[src/rtl/arbitro_round_robin_pkg.sv]
// arbitro_round_robin_pkg: state encoding and index/rotation helpers shared by the arbiter files.
package arbitro_round_robin_pkg;

    typedef enum logic {ARB_IDLE = 1'b0, ARB_GRANT = 1'b1} arb_state_e;

    function automatic int idx_width(input int n);
        return (n > 1) ? $clog2(n) : 1;
    endfunction

    // Explicit wrap keeps the pointer below n even when n is not a power of two.
    function automatic int rot_inc(input int v, input int n);
        return (v >= n - 1) ? 0 : v + 1;
    endfunction

    function automatic int wrap_add(input int a, input int b, input int n);
        return (a + b >= n) ? a + b - n : a + b;
    endfunction

endpackage

[src/rtl/arbitro_round_robin_codificador_rotativo.sv]
// codificador_rotativo: first set request bit at or after pointer, with wrap and an optional masked index.
module codificador_rotativo
    import arbitro_round_robin_pkg::*;
#(
    parameter  int number_ports = 4,
    localparam int idx_w        = idx_width(number_ports)
) (
    input  logic [number_ports-1:0] request,
    input  logic [idx_w-1:0]        pointer,
    input  logic [idx_w-1:0]        mask_index,
    input  logic                    mask_en,
    output logic                    found,
    output logic [idx_w-1:0]        chosen
);

    logic [idx_w-1:0] cand;

    // Scan from the farthest offset down so the nearest candidate is written last and wins.
    always_comb begin
        found  = 1'b0;
        chosen = '0;
        cand   = '0;
        for (int k = number_ports - 1; k >= 0; k--) begin
            cand = idx_w'(wrap_add(int'(pointer), k, number_ports));
            if (request[cand] && !(mask_en && cand == mask_index)) begin
                found  = 1'b1;
                chosen = cand;
            end
        end
    end

endmodule

[src/rtl/arbitro_round_robin.sv]
// arbitro_round_robin: round-robin arbiter with hold limit; registered one-hot grant and mux select index.
module arbitro_round_robin
    import arbitro_round_robin_pkg::*;
#(
    parameter  int number_ports = 4,
    parameter  int max_hold     = 8,
    localparam int idx_w        = idx_width(number_ports),
    localparam int hw_w         = $clog2(max_hold + 1)
) (
    input  logic                    clk,
    input  logic                    reset_n,
    input  logic [number_ports-1:0] request,
    output logic [number_ports-1:0] grant,
    output logic [idx_w-1:0]        grant_index,
    output logic                    grant_valid,
    output logic [hw_w-1:0]         hold_count
);

    arb_state_e              state_q;
    logic [idx_w-1:0]        ptr_q, idx_q, ptr_d, search_from, chosen;
    logic [number_ports-1:0] grant_q;
    logic                    valid_q, found;
    logic [hw_w-1:0]         hold_q;

    // While granted, the search starts after the owner and skips it, so found means real contention.
    assign ptr_d       = idx_w'(rot_inc(int'(idx_q), number_ports));
    assign search_from = (state_q == ARB_GRANT) ? ptr_d : ptr_q;

    codificador_rotativo #(.number_ports(number_ports)) u_enc (
        .request    (request),
        .pointer    (search_from),
        .mask_index (idx_q),
        .mask_en    (state_q == ARB_GRANT),
        .found      (found),
        .chosen     (chosen)
    );

    always_ff @(posedge clk or negedge reset_n) begin
        if (!reset_n) begin
            state_q <= ARB_IDLE;
            ptr_q   <= '0;
            idx_q   <= '0;
            grant_q <= '0;
            valid_q <= 1'b0;
            hold_q  <= '0;
        end else if (state_q == ARB_IDLE) begin
            if (found) begin
                state_q <= ARB_GRANT;
                grant_q <= number_ports'(1) << chosen;
                idx_q   <= chosen;
                valid_q <= 1'b1;
                hold_q  <= hw_w'(1);
            end
        end else if (!request[idx_q]) begin
            state_q <= ARB_IDLE;
            grant_q <= '0;
            valid_q <= 1'b0;
            hold_q  <= '0;
            ptr_q   <= ptr_d;
        end else if (hold_q == hw_w'(max_hold) && found) begin
            grant_q <= number_ports'(1) << chosen;
            idx_q   <= chosen;
            hold_q  <= hw_w'(1);
            ptr_q   <= ptr_d;
        end else if (hold_q != hw_w'(max_hold)) begin
            hold_q <= hold_q + 1'b1;
        end
    end

    assign grant       = grant_q;
    assign grant_index = idx_q;
    assign grant_valid = valid_q;
    assign hold_count  = hold_q;

endmodule

[config.mk]
export PLATFORM = ihp-sg13g2
export DESIGN_NAME = arbitro_round_robin
export DESIGN_NICKNAME = d
export VERILOG_FILES = /design/src/rtl/arbitro_round_robin_pkg.sv /design/src/rtl/arbitro_round_robin_codificador_rotativo.sv /design/src/rtl/arbitro_round_robin.sv
export SDC_FILE = /design/constraint.sdc
export NUM_CORES = 1
export LEC_CHECK = 0
export BUFFER_PORTS_ARGS = -buffer_cell sg13g2_buf_1
export CORE_MARGIN = 20
export CORE_UTILIZATION = 46
export CTS_BUF_LIST = sg13g2_buf_2 sg13g2_buf_4 sg13g2_buf_8
export CTS_CLUSTER_SIZE = 7
export DETAILED_ROUTE_END_ITERATION = 10
export GPL_ROUTABILITY_DRIVEN = 0
export GPL_TIMING_DRIVEN = 0
export PLACE_DENSITY = 0.71
export SLEW_MARGIN = 25
export SYNTH_ARGS = -nofsm -noshare
export SYNTH_HDL_FRONTEND = slang
export SYNTH_SLANG_ARGS = --single-unit
[constraint.sdc]
create_clock -name clk -period 1.75 [get_ports clk]
set_clock_uncertainty 0.15 [all_clocks]
set_input_delay 0.4375 -clock clk [delete_from_list [all_inputs] [get_ports clk]]
set_output_delay 0.4375 -clock clk [all_outputs]
set_load 0.05 [all_outputs]
==> reports/qor.csv, run 1 <==
stage,metric,value,unit
layout,fin_nets,178,
pwr,combPwrFrac,57.2,%
die,fp-row-count,16,
pwr,intPower,1.10,mW
pwr,swShare,40.0,%
cts,clock_latency,180,ps
route,ant_nets,0,
timing,fmax,597,MHz
placed_design,dp_hpwl,2920,um
critical_path,crit_path_start_kind,flop,
placed_design,port_buffers,13,
hold_path,holdPathEnd,grant[2],
synth,seq_area_frac_synth,33.8,%
grt,grt_antenna_before_repair,0,
route,drt_wl_total,3680,um
critical_path,cp.depth,9,
cts,path_clk_slew,70,ps
synth,synth-xor-area-share,3.57,%
cts,cts_tree,done,
timing,setup-violations-final,0,
critical_path,crit_type,flop to flop,
critical_path,crit_fanout,8,
critical_path,timing.rr.start,grant_index[1],
synth,synth_compound_area_share,19.1,%
critical_path,slowest_stage,dfrbpq_1,
hold_path,worstHoldPathType,flop to flop,
layout,syn_to_final_growth,10.7,%
grt,grt_pass1_wl,6180,um
synth,syn_area,0.00203,mm2
layout,mostFrequentLayoutCell,buf_1,
grt,grt_pass1_vias,1037,
die,initial_core_util,50.7,%
route,vias_per_cell,6.22,
layout,drive_gt1_share,11.2,%
synth,ys_warn_count,1,
cts,clockBufferDepth,2,
timing,period_needed,1680,ps
synth,post_synth_and_or_nand_nor_area_fraction,25.5,%
synth,synth_comb_area_leader,simple AND/OR/NAND/NOR gates,
placed_design,dp_slack,-47.1,ps
pwr,ir_drop,5.71,mV
timing,slew_headroom,87.6,%
die,io_pins,17,
grt,grt_max_degree,9,
cts,cts-htree-levels,1,
grt,grt.total_usage,4.85,%
synth,ys_ff_latch,14,
layout,stdcell_count,170,
critical_path,r2r_cells,9,
critical_path,crit_family,compound AO/OA/AOI/OAI gates,
pwr,p_seq_share,37.5,%
critical_path,crit_required,1640,ps
route,drc,0,
cts,numCtsBuffers,3,
route,drt_iter0_markers,78,
synth,ys_types,32,
placed_design,place_inst,164,
hold_path,hold_depth,2,
die,dieHeight,106,um
critical_path,regToRegSetupSlack,70,ps
synth,syn_avg_cell_area,14.4,um2
timing,finalHoldViolations,0,
critical_path,worstPathCellList,buf_8 > buf_1 > xnor2_1 > a21o_1 > mux2_1 > a221oi_1 > nand2b_2 > and2_2 > o21ai_1,
route,dr_total_vias,1058,
route,firstDrtPassIters,4,
die,die_x,106,um
layout,mostFrequentLayoutCells,"buf_1 (26), nand2_1 (18), o21ai_1 (15)",
pwr,powerDensity,814,mW/mm2
cts,cts_root_buffer,buf_2,
timing,slew_viol_final,0,
job,max-cap-violations,0,
pwr,leakage,122,nW
cts,hold_buffers,0,
pwr,power.switching,733,uW
timing,setup_ws,73.8,ps
die,core_area,0.00401,mm2
synth,synthMuxAreaShare,5.45,%
timing,drv_fanout,0,
critical_path,max_stage_delay,210,ps
synth,syn_nets,147,
timing,worstMarginPinSlew,310,ps
synth,synthCells,141,
run_status,status,finished clean,
die,die-area,0.0113,mm2
critical_path,crit_arrival,1570,ps
critical_path,end_kind,flop,
route,wire_per_inst,21.7,um
layout,diodes,0,
grt,gr-total-overflow,0,
pwr,power_frac_clock,5.2,%
cts,clock-sinks,14,
critical_path,worstReg2RegEnd,grant[1],
hold_path,min_from,grant[2],
critical_path,path_buf_inv,2,
die,num_tap_cells,0,
timing,period_share,95.8,%
[cells by family after synthesis]
logic type | count (synthesis)
XOR/XNOR | 5
AND/OR/NAND/NOR | 59
flip-flops | 14
multiplexers | 5
buffers and inverters | 19
AO/OA/AOI/OAI | 39
[registers in the layout, summed over array words and instances, names as in the netlist]
signal / cells
grant: 4
grant_index: 2
grant_valid: 1
hold_count: 4
ptr_q: 2
state_q: 1
[cell type report]
type | instances | area [um2]
buffer | 8 | 194
clock buffer | 3 | 27.2
fill | 233 | 1760
inverter | 11 | 61.7
multi-input combinational | 108 | 1090
sequential | 14 | 686
timing repair buffer | 26 | 191
[how the worst max path moves through the flow]
stage | startpoint | endpoint
floorplan | grant_index[0] | grant[1]
global placement | request[1] | ptr_q[1]
detailed placement | request[1] | ptr_q[1]
CTS | grant_index[0] | grant[1]
global route | grant_index[1] | grant[1]
finish | grant_index[1] | grant[1]
[metrics by stage]
stage	power, mW	setup TNS [ps]	hold slack [ps]	area [um2]	utilization (%)
finish	1.83	0	140	2250	56.2
global route	1.96	-61.3	162	2250	56.2
CTS	1.82	0	145	2230	55.6
detailed placement	1.72	-138	125	2200	54.9
global placement	1.68	0	119	2130	53.1
floorplan	1.51	0	198	2030	-
[worst min-delay path, stage by stage, from the launching register on]
cell and delay (ps):
dfrbpq_1 190, nand2_1 30, o21ai_1 40
[power by group through the flow]
stage               clock network [mW]  logic, mW  registers, mW
floorplan                            0      0.689          0.823
global placement                     0      0.981          0.695
detailed placement                   0       1.02          0.699
CTS                              0.101       1.03          0.688
global route                     0.114       1.15          0.698
finish                          0.0961       1.05          0.687
[metal layers]
| metal | wire [um] | up-vias | global-route usage, % | share of wire [%] |
|---|---|---|---|---|
| Metal3 | 1610 | 34 | 7.67 | 44 |
| Metal5 | 13 | - | 0 | 0.35 |
| Metal2 | 1900 | 468 | 12.3 | 52 |
| Metal1 | - | 552 | - | - |
| Metal4 | 158 | 4 | 0 | 4.3 |
[cells in the mapped netlist, drive strengths merged]
cell    count  area [um2]
nand2      19         142
a21oi      15         142
o21ai      15         136
dfrbpq     14         686
inv        11        61.7
nor2       11        79.8
buf         8         194
nand2b      7        68.9
a22oi       4        43.4
mux2        4        72.6
nor2b       4        36.3
a21o        3        38.1
nand3       3        27.2
nor3        3        27.2
nor4        3        32.7
or2         3        29.0
xor2        3        43.5
a221oi      2        29.0
and2        2        20.0
and4        2        32.7
xnor2       2        29.0
mux4        1        38.1
nand3b      1        12.7
nand4       1        10.9
[what timing repair did]
item                       CTS  global route
setup buffers                0             3
setup endpoints to repair    0             5
resized for setup            0             1
(Power assumes the default switching activity.)
==> inputs of run 2 (changes only) <==
CORE_UTILIZATION = 52   (was 46)
PLACE_DENSITY = 0.79   (was 0.71)
SETUP_SLACK_MARGIN = 0.1   (was default)
==> run 2 against run 1 <==
Net effect:
- count of clock-buffer cells in the layout is the same
- register-to-register slack improved by 96 ps
- die area is 7.3% lower
- cell count is 2.9% higher
- wire length up 4.3%
- first-iteration DRC count shrank 21%
- sequential share of layout area decreased by 0.66 points
- via count increased by 4.0%
- final area rose by 2.5%
==> reports/qor.csv, run 2 (synthesis gave the netlist of run 1 again) <==
stage,metric,value,unit,change
run_status,status,finished clean,,
grt,grt_pass1_vias,1008,,-2.8%
cts,cts_root_buffer,buf_2,,
cts,cts-htree-levels,1,,unchanged
placed_design,dp_hpwl,3010,um,+3.1%
die,die-area,0.0105,mm2,-7.3%
route,drt_iter0_markers,62,,-21%
die,core_area,0.00351,mm2,-12%
cts,cts_tree,done,,
cts,clockBufferDepth,2,,unchanged
placed_design,place_inst,164,,unchanged
pwr,swShare,39.9,%,-0.074 points
cts,path_clk_slew,70,ps,about the same
cts,numCtsBuffers,3,,unchanged
route,dr_total_vias,1100,,+4.0%
grt,grt_antenna_before_repair,0,,unchanged
pwr,p_seq_share,36.4,%,-1.1 points
die,num_tap_cells,0,,unchanged
timing,drv_fanout,0,,unchanged
die,fp-row-count,15,,-1
grt,grt.total_usage,4.98,%,+0.13 points
critical_path,crit_fanout,8,,unchanged
grt,gr-total-overflow,0,,unchanged
layout,diodes,0,,unchanged
timing,worstMarginPinSlew,355,ps,+44.6 ps
timing,period_needed,1600,ps,-81.0 ps
layout,drive_gt1_share,14.3,%,+3.1 points
placed_design,port_buffers,13,,unchanged
timing,slew_headroom,85.8,%,-1.8 points
timing,finalHoldViolations,0,,unchanged
layout,mostFrequentLayoutCells,"buf_1 (28), nand2_1 (18), o21ai_1 (15)",,
critical_path,crit_arrival,1490,ps,-80 ps
hold_path,worstHoldPathType,flop to flop,,
timing,setup-violations-final,0,,unchanged
route,ant_nets,0,,unchanged
pwr,powerDensity,826,mW/mm2,+1.4%
pwr,ir_drop,5.58,mV,-2.2%
critical_path,crit_type,input port to flop,,
die,io_pins,17,,unchanged
timing,slew_viol_final,0,,unchanged
pwr,total_power,1.90,mW,+4.0%
layout,syn_to_final_growth,13.5,%,
timing,setup_ws,155,ps,+81.0 ps
critical_path,crit_path_start_kind,input port,,
job,max-cap-violations,0,,unchanged
cts,clock-sinks,14,,unchanged
pwr,intPower,1.14,mW,+4.1%
route,drt_wl_total,3840,um,+4.3%
grt,grt_max_degree,9,,unchanged
layout,mostFrequentLayoutCell,buf_1,,
pwr,leakage,86.3,nW,-29%
pwr,power_frac_clock,5.0,%,-0.2 points
cts,hold_buffers,0,,unchanged
placed_design,dp_slack,-46.0,ps,+1.10 ps
timing,period_share,91.2,%,-4.6 points
die,dieHeight,103,um,-3.7%
route,drc,0,,unchanged
route,firstDrtPassIters,4,,unchanged
die,die_x,103,um,-3.7%
critical_path,crit_required,1640,ps,about the same
layout,fin_nets,183,,+2.8%
timing,rsz0062_at_grt,no,,
cts,clock_latency,180,ps,about the same
grt,grt_pass1_wl,6080,um,-1.5%
die,initial_core_util,57.9,%,+7.2 points
pwr,power.switching,761,uW,+3.8%
route,wire_per_inst,21.9,um,+1.3%
timing,fmax,627,MHz,+5.1%
pwr,combPwrFrac,58.6,%,+1.4 points
layout,stdcell_count,175,,+2.9%
route,vias_per_cell,6.29,,+1.0%
critical_path,end_kind,flop,,
run 2: cell count changes in the layout (fill, tap and decap cells not counted), sizes merged:
cell,delta
buf,+5
run 2: layout make-up:
class	count	area [um2]
fillers	198	1200
repair buffers	31	238
clock buffers	3	27.2
multi-input cells	108	1100
inverters	11	63.5
flip-flops and latches	14	688
plain buffers	8	194
run 2: worst max-delay path: stages:
cell	delay [ps]
buf_8	60
buf_1	140
nand2b_1	70
and4_2	190
o21ai_1	80
o21ai_1	130
a22oi_1	130
nand2b_2	150
o21ai_1	100
run 2: final timing paths:
path	end	from	depth (start not counted)	slack, ps
max in group asynchronous	grant_index[1]	reset_n	3	690
min in group asynchronous	hold_count[0]	reset_n	2	460
max reg2reg	grant[2]	state_q	9	170
min reg2reg	grant[0]	grant[0]	2	150
max	grant[2]	request[3]	9	150
min	grant[0]	grant[0]	2	150
run 2: power by group through the flow:
stage	clock network, mW	logic (mW)	registers [mW]
2_1_floorplan	0	0.689	0.823
3_3_place_gp	0	0.975	0.694
3_5_place_dp	0	1.02	0.699
4_1_cts	0.0998	1.04	0.689
5_1_grt	0.106	1.20	0.703
6_report	0.0957	1.12	0.693
run 2: routing by layer:
metal	global-route usage (%)	wire length [um]	vias up
Metal1	-	-	568
Metal3	7.22	1590	41
Metal2	13.5	2100	491
Metal5	0	0	-
Metal4	0	150	0
run 2: stage by stage:
step / TNS, ps / utilization [%] / hold WS [ps] / area [um2]
floorplan: 0 / - / 198 / 2030
global placement: 0 / 60.6 / 120 / 2130
detailed placement: -247 / 62.6 / 125 / 2200
CTS: 0 / 63.7 / 147 / 2240
global route: 0 / 65.7 / 174 / 2310
finish: 0 / 65.7 / 146 / 2310
run 2: repair_timing:
action | in CTS | in global routing
pin swaps | 1 | 3
endpoints found under the setup margin | 4 | 7
setup buffers | 1 | 7
resized for setup | 1 | 7
gates cloned | 0 | 0
==> inputs of run 3 (changes only) <==
PLACE_DENSITY = 0.82   (was 0.79)
clock period = 1.4 ns   (was 1.75 ns; I/O delays follow)
==> run 3 against run 2 <==
Net effect:
- the flow now finishes with violations (setup timing)
- die area did not move
- total power grew 51%
- count of clock-buffer cells in the layout up 1
- core utilization rose by 13 points
- critical path type is now flop to flop
- register-to-register slack got worse by 320 ps
- setup slack worse by 310 ps
- sequential share of layout area is 4.5 points lower
- combinational power increased by 64%
- via count grew 17%
- cell count is 8.6% higher
==> reports/qor.csv, run 3 (synthesis gave the netlist of run 1 again) <==
stage,metric,value,unit,change
timing,rsz0062_at_grt,yes,,
route,vias_per_cell,6.75,,+7.3%
die,core_area,0.00351,mm2,unchanged
die,initial_core_util,57.9,%,unchanged
critical_path,crit_type,flop to flop,,
placed_design,dpl_cell_area,0.00228,mm2,+3.9%
timing,drv_fanout,0,,unchanged
cts,numCtsBuffers,3,,unchanged
route,drt_wl_total,4910,um,+28%
cts,cts-htree-levels,1,,unchanged
grt,gr-total-overflow,0,,unchanged
run_status,violations,setup timing,,
critical_path,crit_required,1300,ps,-340 ps
timing,period_needed,1550,ps,
placed_design,dp_slack,-307,ps,-261 ps
route,metal4_length,473,um,+220%
die,die_x,103,um,unchanged
grt,grt.total_usage,5.78,%,+0.80 points
critical_path,crit_fanout,5,,-3
critical_path,max_stage_delay,230,ps,+40 ps
critical_path,end_kind,flop,,
timing,finalHoldViolations,0,,unchanged
grt,grt_max_degree,9,,unchanged
timing,worstMarginPinSlew,239,ps,-116 ps
layout,fin_nets,197,,+7.7%
layout,stdcell_count,190,,+8.6%
cts,clockBufferDepth,2,,unchanged
route,wire_per_inst,25.9,um,+18%
timing,final.setup.tns,-704,ps,-704 ps
placed_design,dp_hpwl,3140,um,+4.4%
critical_path,worstPathCellList,buf_16 > buf_16 > buf_1 > mux4_1 > inv_2 > or2_1 > a21oi_2 > buf_1 > nand2_2 > o21ai_1,,
critical_path,crit_arrival,1450,ps,-40 ps
grt,grt_pass1_vias,1097,,+8.8%
cts,path_clk_slew,70,ps,about the same
layout,syn_to_final_growth,35.4,%,
timing,period_share,111,%,
route,wl_metal2,2550,um,+21%
timing,setup-violations-final,8,,+8
route,dr_total_vias,1282,,+17%
route,firstDrtPassIters,4,,unchanged
hold_path,worstHoldPathType,flop to flop,,
run_status,status,"finished, violations left",,
timing,fmax,644,MHz,
die,fp-row-count,15,,unchanged
route,drc,0,,unchanged
critical_path,slowest_stage,mux4_1,,
layout,drive_gt1_share,31.1,%,+17 points
layout,mostFrequentLayoutCells,"buf_1 (31), nand2_1 (17), o21ai_1 (15)",,
route,wl_metal3,1890,um,+19%
layout,postLayoutCellArea,0.00275,mm2,+19%
cts,cts_root_buffer,buf_2,,
die,die-area,0.0105,mm2,unchanged
grt,grt_antenna_before_repair,0,,unchanged
timing,slew_headroom,90.5,%,+4.6 points
route,ant_nets,0,,unchanged
placed_design,place_inst,164,,unchanged
cts,hold_buffers,0,,unchanged
pwr,leakage,74.9,nW,-13%
timing,slew_viol_final,0,,unchanged
grt,grt_pass1_wl,7030,um,+16%
cts,clock_latency,190,ps,about the same
die,num_tap_cells,0,,unchanged
cts,clock-sinks,14,,unchanged
layout,mostFrequentLayoutCell,buf_1,,
pwr,ir_drop,10.4,mV,+87%
placed_design,port_buffers,13,,unchanged
critical_path,crit_path_start_kind,flop,,
route,drt_iter0_markers,117,,+89%
pwr,powerDensity,1050,mW/mm2,+27%
die,io_pins,17,,unchanged
die,dieHeight,103,um,unchanged
layout,diodes,0,,unchanged
cts,cts_tree,done,,
timing,setup_ws,-153,ps,-308 ps
job,max-cap-violations,0,,unchanged
==> run 3: cell types whose count changed in the layout (fill, tap and decap cells not counted), sizes merged <==
cell  previous run  this run
buf             42        57
==> run 3: worst max-delay path, delay by kind of cell, from the launching register on <==
kind | cells | cell delay (ps)
buf+inv | 5 | 400
compound gates | 2 | 250
mux | 1 | 230
flops | 1 | 220
simple gates | 2 | 170
==> run 3: stage by stage <==
step           hold slack [ps]  utilization, %  power, mW
2_1_floorplan              198               -       1.91
3_3_place_gp               120            63.0       2.10
3_5_place_dp               132            65.1       2.19
4_1_cts                    152            72.3       2.56
5_1_grt                    171            78.3       3.01
6_report                   148            78.3       2.88
==> run 3: per-layer routing <==
layer   up-vias  part of all wire [%]  track usage, %
Metal5        -                     0               0
Metal1      594                     -               -
Metal4        0                   9.6               0
Metal3      100                    39            8.04
Metal2      588                    52            16.1
==> run 3: power by group <==
group / switching (mW) / internal (mW)
logic: 0.929 / 0.915
clock network: 0.0871 / 0.0568
registers: 0.116 / 0.771
==> run 3: layout make-up <==
class | instances | area, um2
multi-input cells | 108 | 1180
fillers | 136 | 760
flip-flops and latches | 14 | 697
repair buffers | 45 | 512
plain buffers | 8 | 259
inverters | 11 | 67.1
clock buffers | 4 | 36.3
==> run 3: what timing repair did <==
item	CTS	global route
setup buffers	10	12
pin swaps	12	11
endpoints found under the setup margin	12	12
gates resized for setup	27	19
==> run 3: worst paths after layout <==
check | start | to | slack [ps] | depth (start not counted)
max | grant_index[0] | grant[0] | -150 | 10
min | grant[1] | grant[1] | 150 | 2
max reg2reg | grant_index[0] | grant[0] | -150 | 10
min reg2reg | grant[1] | grant[1] | 150 | 2
max in group asynchronous | reset_n | grant[3] | 390 | 3
min in group asynchronous | reset_n | hold_count[3] | 390 | 2
